--- src/rtl/timer_scheduler.sv ---
// Purpose: shares one memory-mapped period timer between N_CH requesters using round-robin arbitration.
// Latency: req in IDLE -> timer load write 2 cycles; END seen in RUN -> done pulse 2 cycles; period 0 -> done 2 cycles after req.
// Backpressure: requests are level-held and wait while busy; a withdrawn request aborts the service with a clear write.
module timer_scheduler #(
    parameter int          N_CH    = 4,
    parameter int          CH_W    = 2,
    parameter logic [31:0] TIMEOUT = 32'd400_000_000
) (
    input  logic                clk,
    input  logic                rst,
    input  logic [N_CH-1:0]     req,
    input  logic [4*N_CH-1:0]   period_in,
    output logic [N_CH-1:0]     done,
    output logic [N_CH-1:0]     err,
    output logic                busy,
    output logic [CH_W-1:0]     cur_ch,
    output logic                timer_we,
    output logic [31:0]         timer_wdata,
    input  logic [31:0]         timer_rdata
);

    typedef enum logic [2:0] {
        S_IDLE,
        S_ARB,
        S_LOAD,
        S_SETTLE,
        S_RUN,
        S_CLEAR,
        S_DONE
    } state_t;

    // How the current service ended; decides which pulse DONE emits.
    typedef enum logic [1:0] {
        F_DONE,
        F_ERR,
        F_ABORT
    } flag_t;

    // Channel index arithmetic modulo N_CH (N_CH need not be a power of two).
    function automatic logic [CH_W-1:0] f_wrap(input int v);
        int m;
        m = v % N_CH;
        return m[CH_W-1:0];
    endfunction

    state_t             r_state;
    logic [CH_W-1:0]    r_cur_ch;
    logic [3:0]         r_period;
    flag_t              r_flag;
    logic [CH_W-1:0]    r_ptr;
    logic [31:0]        r_wdog;
    logic [N_CH-1:0]    r_done;
    logic [N_CH-1:0]    r_err;
    logic               r_busy;
    logic               r_we;
    logic [31:0]        r_wdata;

    state_t             w_state_nxt;
    logic [CH_W-1:0]    w_cur_ch_nxt;
    logic [3:0]         w_period_nxt;
    flag_t              w_flag_nxt;
    logic [CH_W-1:0]    w_ptr_nxt;
    logic [31:0]        w_wdog_nxt;
    logic [N_CH-1:0]    w_done_nxt;
    logic [N_CH-1:0]    w_err_nxt;
    logic               w_busy_nxt;
    logic               w_we_nxt;
    logic [31:0]        w_wdata_nxt;

    logic [CH_W-1:0]    w_win;
    logic               w_win_vld;
    logic [3:0]         w_win_period;
    logic               w_wdog_hit;
    logic               w_end;
    logic               w_unused_rdata;

    // Only END is meaningful here; the period field read back is not needed.
    assign w_end          = timer_rdata[4];
    assign w_unused_rdata = ^{timer_rdata[31:5], timer_rdata[3:0]};

    // A zero TIMEOUT turns the watchdog off entirely.
    assign w_wdog_hit = (TIMEOUT != 32'd0) && (r_wdog == (TIMEOUT - 32'd1));

    // Round-robin search: first requesting channel at or after the pointer, wrapping.
    always_comb begin
        w_win     = '0;
        w_win_vld = 1'b0;
        for (int i = 0; i < N_CH; i++) begin
            if (!w_win_vld && req[f_wrap(int'(r_ptr) + i)]) begin
                w_win_vld = 1'b1;
                w_win     = f_wrap(int'(r_ptr) + i);
            end
        end
    end

    assign w_win_period = period_in[4*int'(w_win) +: 4];

    // Next-state and next-value logic for the service sequence.
    always_comb begin
        w_state_nxt  = r_state;
        w_cur_ch_nxt = r_cur_ch;
        w_period_nxt = r_period;
        w_flag_nxt   = r_flag;
        w_ptr_nxt    = r_ptr;
        w_wdog_nxt   = r_wdog;
        case (r_state)
            S_IDLE: begin
                if (|req) begin
                    w_state_nxt = S_ARB;
                end
            end
            S_ARB: begin
                if (!w_win_vld) begin
                    // Everyone withdrew between IDLE and ARB.
                    w_state_nxt = S_IDLE;
                end else begin
                    w_cur_ch_nxt = w_win;
                    w_period_nxt = w_win_period;
                    if (w_win_period == 4'd0) begin
                        // Zero delay: complete without touching the timer.
                        w_flag_nxt  = F_DONE;
                        w_state_nxt = S_DONE;
                    end else begin
                        w_state_nxt = S_LOAD;
                    end
                end
            end
            S_LOAD: begin
                w_state_nxt = S_SETTLE;
            end
            S_SETTLE: begin
                // Skip one cycle so an END left over from the old value is never seen.
                w_wdog_nxt  = 32'd0;
                w_state_nxt = S_RUN;
            end
            S_RUN: begin
                w_wdog_nxt = r_wdog + 32'd1;
                if (!req[r_cur_ch]) begin
                    w_flag_nxt  = F_ABORT;
                    w_state_nxt = S_CLEAR;
                end else if (w_end) begin
                    w_flag_nxt  = F_DONE;
                    w_state_nxt = S_CLEAR;
                end else if (w_wdog_hit) begin
                    w_flag_nxt  = F_ERR;
                    w_state_nxt = S_CLEAR;
                end
            end
            S_CLEAR: begin
                w_state_nxt = S_DONE;
            end
            S_DONE: begin
                w_ptr_nxt   = f_wrap(int'(r_cur_ch) + 1);
                w_state_nxt = S_IDLE;
            end
            default: begin
                w_state_nxt = S_IDLE;
            end
        endcase
    end

    // Output values for the state being entered, so every output is a flop.
    always_comb begin
        w_done_nxt  = '0;
        w_err_nxt   = '0;
        w_busy_nxt  = (w_state_nxt != S_IDLE);
        w_we_nxt    = (w_state_nxt == S_LOAD) || (w_state_nxt == S_CLEAR);
        w_wdata_nxt = 32'd0;
        if (w_state_nxt == S_LOAD) begin
            w_wdata_nxt = {27'b0, 1'b0, w_period_nxt};
        end
        if (w_state_nxt == S_DONE) begin
            if (w_flag_nxt == F_DONE) begin
                w_done_nxt[w_cur_ch_nxt] = 1'b1;
            end else if (w_flag_nxt == F_ERR) begin
                w_err_nxt[w_cur_ch_nxt] = 1'b1;
            end
        end
    end

    // State and output registers; reset abandons any service without a clear write.
    always_ff @(posedge clk) begin
        if (rst) begin
            r_state  <= S_IDLE;
            r_cur_ch <= '0;
            r_period <= 4'd0;
            r_flag   <= F_DONE;
            r_ptr    <= '0;
            r_wdog   <= 32'd0;
            r_done   <= '0;
            r_err    <= '0;
            r_busy   <= 1'b0;
            r_we     <= 1'b0;
            r_wdata  <= 32'd0;
        end else begin
            r_state  <= w_state_nxt;
            r_cur_ch <= w_cur_ch_nxt;
            r_period <= w_period_nxt;
            r_flag   <= w_flag_nxt;
            r_ptr    <= w_ptr_nxt;
            r_wdog   <= w_wdog_nxt;
            r_done   <= w_done_nxt;
            r_err    <= w_err_nxt;
            r_busy   <= w_busy_nxt;
            r_we     <= w_we_nxt;
            r_wdata  <= w_wdata_nxt;
        end
    end

    assign done        = r_done;
    assign err         = r_err;
    assign busy        = r_busy;
    assign cur_ch      = r_cur_ch;
    assign timer_we    = r_we;
    assign timer_wdata = r_wdata;

endmodule

--- config.mk ---
export PLATFORM = asap7
export DESIGN_NAME = timer_scheduler
export DESIGN_NICKNAME = d
export VERILOG_FILES = /design/src/rtl/timer_scheduler.sv
export SDC_FILE = /design/constraint.sdc
export NUM_CORES = 1
export LEC_CHECK = 0
export ABC_AREA = 1
export BUFFER_PORTS_ARGS = -buffer_cell BUFx3_ASAP7_75t_R
export CELL_PAD_IN_SITES_DETAIL_PLACEMENT = 1
export CELL_PAD_IN_SITES_GLOBAL_PLACEMENT = 2
export CORE_MARGIN = 2
export CORE_UTILIZATION = 37
export CORNER = TC
export DETAILED_ROUTE_END_ITERATION = 16
export GPL_TIMING_DRIVEN = 1
export PLACE_DENSITY = 0.84
export SKIP_CTS_REPAIR_TIMING = 1
export SYNTH_ARGS = -nofsm -noshare
export SYNTH_HDL_FRONTEND = slang
export SYNTH_SLANG_ARGS = --single-unit
--- constraint.sdc ---
# times in ps, capacitances in fF
create_clock -name clk -period 700 [get_ports clk]
set_clock_uncertainty 20 [all_clocks]
set_input_delay 140 -clock clk [delete_from_list [all_inputs] [get_ports clk]]
set_output_delay 140 -clock clk [all_outputs]
set_load 2 [all_outputs]
# After elaboration in Yosys (flattened, before gate mapping)
# Cells that the tools add are included.
[word_totals]
mem_bits_rw = 0
mem_bits_ro = 0
ff_bits = 87
memories = 0
latch_bits = 0
[op_classes]
shift = 1
n_mul = 0
div = 0
n_eq_ne = 11
n_mux = 38
bitwise_logic = 4
n_addsub = 5
reduce_logical = 17
order_cmp = 7
[ops]
columns = ["operator", "n"]
rows = [
  ["case mux 32 bit (2 select lines)", 1],
  ["adder 32 x 1 -> 32 bit (second input constant)", 1],
  ["equality test 32 x 29 -> 1 bit (second input constant)", 1],
  ["two-way mux 2 bit", 11],
  ["< comparator 2 x 3 -> 1 bit (second input constant)", 6],
  ["two-way mux 3 bit", 6],
  ["case mux 3 bit (6 select lines)", 1],
  ["variable part select 16 x 5 -> 4 bit", 1],
  ["equality test 3 bit (second input constant)", 5],
  ["binary-select mux 1 bit (select 2 bit)", 5],
  ["two-way mux 1 bit", 10],
  ["equality test 3 x 2 -> 1 bit (second input constant)", 3],
  ["two-way mux 4 bit", 2],
  ["OR reduction 4 bit", 2],
  ["adder 2 x 1 -> 2 bit (second input constant)", 2],
  ["adder 2 bit (second input constant)", 2],
  ["logical AND 1 bit", 4],
  ["zero test 4 bit", 1],
  ["NOT 1 bit", 4],
  ["case mux 2 bit (2 select lines)", 1],
  ["equality test 3 x 1 -> 1 bit (second input constant)", 1],
  ["zero test 1 bit", 3],
  ["zero test 3 bit", 1],
  ["nonzero test 3 bit", 1],
  ["other kinds (8)", 8],
]

# Depth between registers and ports, before layout
# Gate-level depths: netlist of run 1.
[depth]
ltp_word = 20
mapped_depth = 18
mapped_depth_nobuf = 17

# Worst setup path before layout of run 1
# No wires, ideal clock.
[synth_path]
path_type = "in2reg"
startpoint = "in req[2]"
endpoint = "reg r_err[0] (netlist: err[0])"
path_buffers = 1
arrival_time_ps = 465.5
setup_ps = 20.8
required_time_ps = 659.2
slack_ps = 193.7
path_stages = 17
path_cell_list = "INVx1 > NOR2x2 > NOR2x1 > NAND2x1 > AOI21x1 > NOR2x1 > OAI21x1 > BUFx6f > AND2x4 > NOR2x2 > OAI21x1 > NOR2x2 > NAND2x1 > AOI21x1 > INVx2 > NAND3x2 > NOR2x1"
[synth_between]
elab_chain_len = 20
elab_cells_between_ends = 49
[synth_rtl]
columns = ["element", "line", "rtl"]
rows = [
  ["start: declaration", "11", "input logic [N_CH-1:0] req,"],
  ["binary-select mux 1 bit (select 2 bit)", "89", "if (!w_win_vld && req[f_wrap(int'(r_ptr) + i)]) begin"],
  ["two-way mux 1 bit (not written as such)", "89", ""],
  ["two-way mux 1 bit", "89", ""],
  ["zero test 1 bit", "89", ""],
  ["logical AND 1 bit", "89", ""],
  ["two-way mux 1 bit", "89", ""],
  ["zero test 1 bit", "89", ""],
  ["logical AND 1 bit", "89", ""],
  ["[4 not listed]", "-", ""],
  ["variable part select 16 x 5 -> 4 bit", "96", "assign w_win_period = period_in[4*int'(w_win) +: 4];"],
  ["zero test 4 bit", "119", "if (w_win_period == 4'd0) begin"],
  ["two-way mux 3 bit / two-way mux 2 bit (equally long branches)", "119", ""],
  ["two-way mux 3 bit / two-way mux 2 bit (equally long branches)", "113", "if (!w_win_vld) begin"],
  ["case mux 3 bit (6 select lines) / case mux 2 bit (2 select lines) (equally long branches)", "106", "case (r_state)"],
  ["equality test 3 bit / equality test 2 x 1 -> 1 bit (equally long branches)", "172, 175", ""],
  ["NOT 1 bit (no line)", "-", ""],
  ["OR reduction 4 bit (no line)", "-", ""],
  ["end signal: assignment", "203", "r_err <= w_err_nxt;"],
  ["end: declaration", "53", "logic [N_CH-1:0] r_err;"],
]
# Several ways; a longest one is shown, not always the timed one. The select of a mux whose other input is x is not followed.
# A chain may end at the register's enable or synchronous reset.

# Worst setup path in the final report of run 1
[layout_path]
startpoint = "reg r_ptr[0]"
endpoint = "reg r_err[2] (netlist: err[2])"
[layout_between]
elab_chain_len = 20
elab_cells_between_ends = 46
[layout_rtl]
columns = ["element", "line", "rtl"]
rows = [
  ["start: declaration", "50", "logic [CH_W-1:0] r_ptr;"],
  ["start signal: assignment", "200", "r_ptr <= w_ptr_nxt;"],
  ["parallel branches: the longest is 20 deep, another holds adder 2 x 1 -> 2 bit", "-", ""],
]
# Several ways; the timed one is not identified. The select of a mux whose other input is x is not followed.

==> results.toml, run 1 <==
[worst_setup_path]
cp_slowest_cell = "DFFHQNx1"
worstPathMaxFanout = 17
critPathArrivalTime_ps = 603
endpoint_kind = "register"
cp_top_family = "simple AND/OR/NAND/NOR gates"
slowest_delay_ps = 130
path_cells = "INVx4 > NAND2x1 > NAND2x1 > NAND2x1 > AND2x2 > AOI21x1 > OAI21x1 > AND2x2 > OAI21x1 > NAND2x2 > NOR2x2 > NAND2x1 > AOI21x1 > INVx2 > NAND3x2 > NOR2x1"
cp.required_ps = 729
cp-start-kind = "register"
critPathBufInv = 2
worstSetupPathType = "register to register"
path_common_cell = "NAND2x1"

[global_route]
grt_pass1_wl_mm = 1.78
grt.total_usage_pct = 5.10
gr-total-overflow = 0
grt_max_degree = 35
grt_pass1_vias = 3836

[layout]
layout-drive-gt1-share_pct = 23.5
seqCellArea_um2 = 17.2
multiInputGateArea_um2 = 32.1
areaGrowthSynthToFinish_pct = 10.7
stdcell_area_um2 = 62.0
fillers = 983
stdcell_count = 620
diodes = 0
layout.nets = 581
post-route-util_pct = 42.8

[route]
drtAntennaViolNets = 0
dr.first_iter.drc_count = 51
drc = 0
vias = 3796
routed_wl_mm = 1.09
firstDrtPassIters = 4
wire_per_inst_um = 1.76
vias_per_cell = 6.12
wl_m3_um = 517
drt-m2-wl_um = 449
wl_m4_um = 84

[pwr]
total_power_uw = 259
power_leakage_nw = 52.6
power.density_mw_per_mm2 = 4170
ir_drop_v = 0.00100

[synthesis]
synthFlopType = "DFFHQNx1"
synthCells = 490
yosysTopAreaCell = "DFFHQNx1"
synthMostInstantiatedCell = "INVx1"
async_reset_ff_share_pct = 0
synth.cell_area_um2 = 56.1
synth.distinct_cells = 37
ys_top_cells_by_count = "INVx1 (73), NOR2x1 (71), DFFHQNx1 (59), NAND2x1 (59), BUFx2 (38)"
yosys.area.top_type_share_pct = 30.7
synth_seq_area_share_pct = 30.7
yosys_warnings = 1
syn_area_per_cell_um2 = 0.114
synth_seq_cells = 59
synth_area_leaders = "DFFHQNx1 (31%), NOR2x1 (11%), NAND2x1 (9.2%)"

[clock_tree]
path_clk_slew_ps = 23
h-tree-depth = 3
cts_sinks = 59
ctsLongestPathBuffers = 2
numCtsBuffers = 9
clockRootBuffer = "BUFx4"
cts_tree = "done"
clock_latency_ps = 63

[floorplanning]
rows = 44
top_level_ports = 98
core_area_um2 = 145
die_h_um = 16.3
dieArea_um2 = 266
initial_core_util_pct = 38.7
die_w_um = 16.3

[placed_design]
port_buffers = 38
postPlaceCellArea_um2 = 60.0
place_hpwl_um = 867
place_congestion = 0.547
dp.cells = 604

[sta]
slew_viol_final = 0
fin_setup_tns_ps = 0
max_clock_freq_mhz = 1740
post-route-min-period_ps = 574
hold_violations = 0
grt_setup_unrepaired = "no"
slew_headroom_pct = 37.1
setup_violations = 0
period_share_pct = 82.0
tightest_slew_ps = 201

[job]
maxCapViolations = 0

[hold_path]
hold_path.class = "register to register"

[run_status]
outcome = "finished clean"
-- cell usage in the layout, fill, tap and decap left out, types with 16 or more instances in the layout --
cell / synthesis / final
INVx1: 73 / 73
TIELOx1: 1 / 28
AND3x1: 17 / 17
DFFHQNx1: 59 / 59
NAND2x1: 59 / 59
BUFx3: 0 / 40
OA211x2: 16 / 16
NOR2x1: 71 / 71
AO21x1: 19 / 19
AND2x2: 23 / 23
OAI21x1: 27 / 27
-- routing by layer --
layer  GRT usage [%]  vias up  share of wire [%]
M7                 0        -                  0
M6                 0        0                  0
M5              1.59        0                3.4
M4              2.13       46                7.7
M3              10.3      139                 47
M2              10.7     2024                 41
M1                 -     1587                  -
-- through the flow --
stage	hold slack (ps)	worst slack, ps
after floorplan	41.3	194
after global placement	43.9	111
after detailed placement	45.2	105
after CTS	46.2	122
after global routing	49.5	95.9
final	46.3	126
-- power breakdown --
group	switching (mW)	internal, mW
logic	0.0386	0.0218
clock network	0.0429	0.0474
registers	0.00274	0.105
-- sequential cells by signal, indices dropped and copies added, names as in the netlist --
register / cells
busy: 1
cur_ch: 2
done: 4
err: 4
r_flag: 2
r_period: 4
r_ptr: 2
r_state: 3
r_wdog: 32
timer_wdata: 4
timer_we: 1
-- worst register-to-register path, stage delays in order, from the launching register on --
cell and delay [ps]:
DFFHQNx1 130, INVx4 37, NAND2x1 22, NAND2x1 16, NAND2x1 28, AND2x2 30
AOI21x1 13, OAI21x1 69, AND2x2 46, OAI21x1 14, NAND2x2 22, NOR2x2 17
NAND2x1 23, AOI21x1 25, INVx2 18, NAND3x2 17, NOR2x1 14
-- worst paths after layout --
path | from | endpoint | slack [ps] | cells after the start
hold reg to reg | r_wdog[1] | r_wdog[1] | 46 | 1
setup reg to reg | r_ptr[0] | err[2] | 126 | 16
hold / removal | r_wdog[1] | r_wdog[1] | 46 | 1
setup / recovery | r_ptr[0] | err[2] | 126 | 16
-- cell families after synthesis --
family,share of synthesized area (%)
xor+xnor,0.572
compound gates,17.8
other cells,0.0780
buf+inv,12.0
flops,30.7
simple gates,38.8
-- area by class of cell --
type                       instances  area share (%)
sequential                        59            27.7
clock inverter                     5           0.799
timing repair buffer              40            5.64
multi-input combinational        313            51.7
inverter                          76            5.52
clock buffer                      11            2.51
tap                               88            4.14
tie                               28            1.97
Power figures use the tool's default switching activity.
==> run 2, diff against run 1 <==
--- a/config.mk
+++ b/config.mk
@@ -5,16 +5,16 @@
 export SDC_FILE = /design/constraint.sdc
 export NUM_CORES = 1
 export LEC_CHECK = 0
-export ABC_AREA = 1
+export ABC_AREA = 0
 export BUFFER_PORTS_ARGS = -buffer_cell BUFx3_ASAP7_75t_R
 export CELL_PAD_IN_SITES_DETAIL_PLACEMENT = 1
 export CELL_PAD_IN_SITES_GLOBAL_PLACEMENT = 2
 export CORE_MARGIN = 2
-export CORE_UTILIZATION = 37
+export CORE_UTILIZATION = 30
 export CORNER = TC
 export DETAILED_ROUTE_END_ITERATION = 16
 export GPL_TIMING_DRIVEN = 1
-export PLACE_DENSITY = 0.84
+export PLACE_DENSITY = 0.73
 export SKIP_CTS_REPAIR_TIMING = 1
 export SYNTH_ARGS = -nofsm -noshare
 export SYNTH_HDL_FRONTEND = slang
==> constraint.sdc (replaced) <==
# times in ps, capacitances in fF
create_clock -name clk -period 525 [get_ports clk]
set_clock_uncertainty 20 [all_clocks]
set_input_delay 105 -clock clk [delete_from_list [all_inputs] [get_ports clk]]
set_output_delay 105 -clock clk [all_outputs]
set_load 2 [all_outputs]
==> run 2 against run 1 <==
Net effect:
- clock power is 36% higher
- largest cell class unchanged
- critical path depth is 8 lower
- sequential share of layout area is 2.5 points higher
- sequential power is 31% higher
- die area is 8.5% higher
- first-iteration DRC count is 45% higher
- critical endpoint is now r_wdog[25]
- final area is 8.3% lower
- utilization is 8.0 points lower
- setup slack worse by 49 ps
- count of clock-buffer cells in the layout is 1 higher
- synthesized cell count is 15% lower
- via count is 6.0% lower
==> results.toml, run 2 <==
[placed_design]
port_buffers = 38
place_hpwl_um = 826
place_congestion = 0.525
postPlaceCellArea_um2 = 54.8
dp.cells = 536

[sta]
slew_viol_final = 0
grt_setup_unrepaired = "no"
slew_headroom_pct = 72.8
worst_hold_slack_ps = 43.1
setup_violations = 0
post-route-min-period_ps = 448
tightest_slew_ps = 87.1
fin_setup_tns_ps = 0
hold_violations = 0
max_clock_freq_mhz = 2230
period_share_pct = 85.4

[layout]
layout.nets = 507
fillers = 969
layout-drive-gt1-share_pct = 29.3
areaGrowthSynthToFinish_pct = 12.5
stdcell_count = 552
post-route-util_pct = 34.7
final_common_cell = "DFFHQNx1"
mostFrequentLayoutCells = "DFFHQNx1 (59), INVx1 (49), BUFx3 (43)"
diodes = 0
seqCellArea_um2 = 17.2
top_register = "r_wdog"
stdcell_area_um2 = 56.9
multiInputGateArea_um2 = 27.7
largest_reg_flops = 32

[clock_tree]
h-tree-depth = 3
cts_sinks = 59
cts_tree = "done"
ctsLongestPathBuffers = 2
path_clk_slew_ps = 23
clock_latency_ps = 63
numCtsBuffers = 9
clockRootBuffer = "BUFx4"

[floorplanning]
rows = 47
die_h_um = 17.0
initial_core_util_pct = 30.9
dieArea_um2 = 289
top_level_ports = 98
die_w_um = 17.0
core_area_um2 = 164

[pwr]
power.density_mw_per_mm2 = 5640
ir_drop_v = 0.00221
power_leakage_nw = 49.7

[global_route]
grt_pass1_vias = 3529
grt_pass1_wl_mm = 1.72
gr-total-overflow = 0
grt.total_usage_pct = 4.58
grt_max_degree = 29

[route]
wl_m4_um = 73
vias_per_cell = 6.47
drtAntennaViolNets = 0
vias = 3570
wl_m3_um = 477
drt-m2-wl_um = 457
routed_wl_mm = 1.08
firstDrtPassIters = 3
dr.first_iter.drc_count = 74
wire_per_inst_um = 1.95
drc = 0

[synthesis]
synthCells = 418
synthFlopType = "DFFHQNx1"
yosysTopAreaCell = "DFFHQNx1"
yosys_warnings = 1
synth_seq_area_share_pct = 34.0
synthMostInstantiatedCell = "DFFHQNx1"
synth.cell_area_um2 = 50.6
synth_area_leaders = "DFFHQNx1 (34%), OR3x1 (6.7%), BUFx2 (6.2%)"
async_reset_ff_share_pct = 0
synth_seq_cells = 59
yosys.area.top_type_share_pct = 34.0
syn_area_per_cell_um2 = 0.121
ys_top_cells_by_count = "DFFHQNx1 (59), INVx1 (49), BUFx2 (43)"
synth.distinct_cells = 35

[worst_setup_path]
worstPathMaxFanout = 7
cp.required_ps = 556
endpoint_kind = "register"
cp_slowest_cell = "OR5x1"
reg2reg_depth = 8
slowest_delay_ps = 77
worstSetupPathType = "register to register"
cp-start-kind = "register"
path_common_cell = "OR3x1"
path_cells = "OR3x1 > OR4x1 > OR5x1 > OR5x1 > OR3x1 > OA22x2 > OR3x1 > INVx2"
critPathArrivalTime_ps = 479

[run_status]
outcome = "finished clean"

[job]
maxCapViolations = 0

[hold_path]
hold-path-cell-count = 2
hold_path.class = "register to register"
-- run 2: cell types whose count changed after synthesis, sizes merged, moves of 5 or more --
cell,before,now
AOI21,10,23
INV,76,50
AOI211,3,11
OR4,4,13
NOR2,75,24
AO21,19,14
AND5,2,7
NOR3,7,2
OA21,6,13
OR3,7,39
BUF,41,46
NAND3,8,0
OAI21,27,2
NAND2,65,24
-- run 2: metrics by stage --
stage,power (mW),worst slack [ps]
finish,0.321,76.9
global route,0.331,62.7
CTS,0.323,75.9
detailed placement,0.203,63.4
global placement,0.203,66.4
floorplan,0.196,88.9
-- run 2: report_power, final --
group	total, mW	internal (mW)	leakage, nW	switching (mW)
combinational	0.0556	0.0238	33.9	0.0318
sequential	0.142	0.139	13.0	0.00317
clock	0.123	0.0689	2.76	0.0543
-- run 2: critical path, delay by kind of cell, from the launching register on --
kind            cells  cell delay [ps]
buf+inv             1                8
compound gates      1               27
simple gates        6              305
flops               1               73
-- run 2: kinds of logic after synthesis --
kind of cell,after synthesis,share of synthesized area [%]
simple gates,165,30.3
compound gates,96,24.1
buf+inv,96,11.2
flops,59,34.0
xor+xnor,1,0.317
other cells,1,0.0865
-- run 2: worst paths after layout --
check | from | endpoint | slack [ps]
setup / recovery | r_wdog[0] | r_wdog[25] | 77
hold / removal | r_period[1] | timer_wdata[1] | 43
setup reg to reg | r_wdog[0] | r_wdog[25] | 77
hold reg to reg | r_period[1] | timer_wdata[1] | 43
-- run 2: per-layer routing --
layer	up-vias	share of wire, %	GRT usage (%)
M7	-	0	0
M6	0	0.19	0
M5	2	6.0	2.07
M4	47	6.8	1.91
M3	135	44	8.36
M2	1915	43	10.1
M1	1471	-	-
-- run 2: layout make-up --
class	count	share of cell area [%]
tie cells	28	2.15
multi-input cells	262	48.7
inverters	50	3.87
repair buffers	43	6.61
clock inverters	4	0.564
flip-flops and latches	59	30.2
clock buffers	12	3.10
well taps	94	4.82
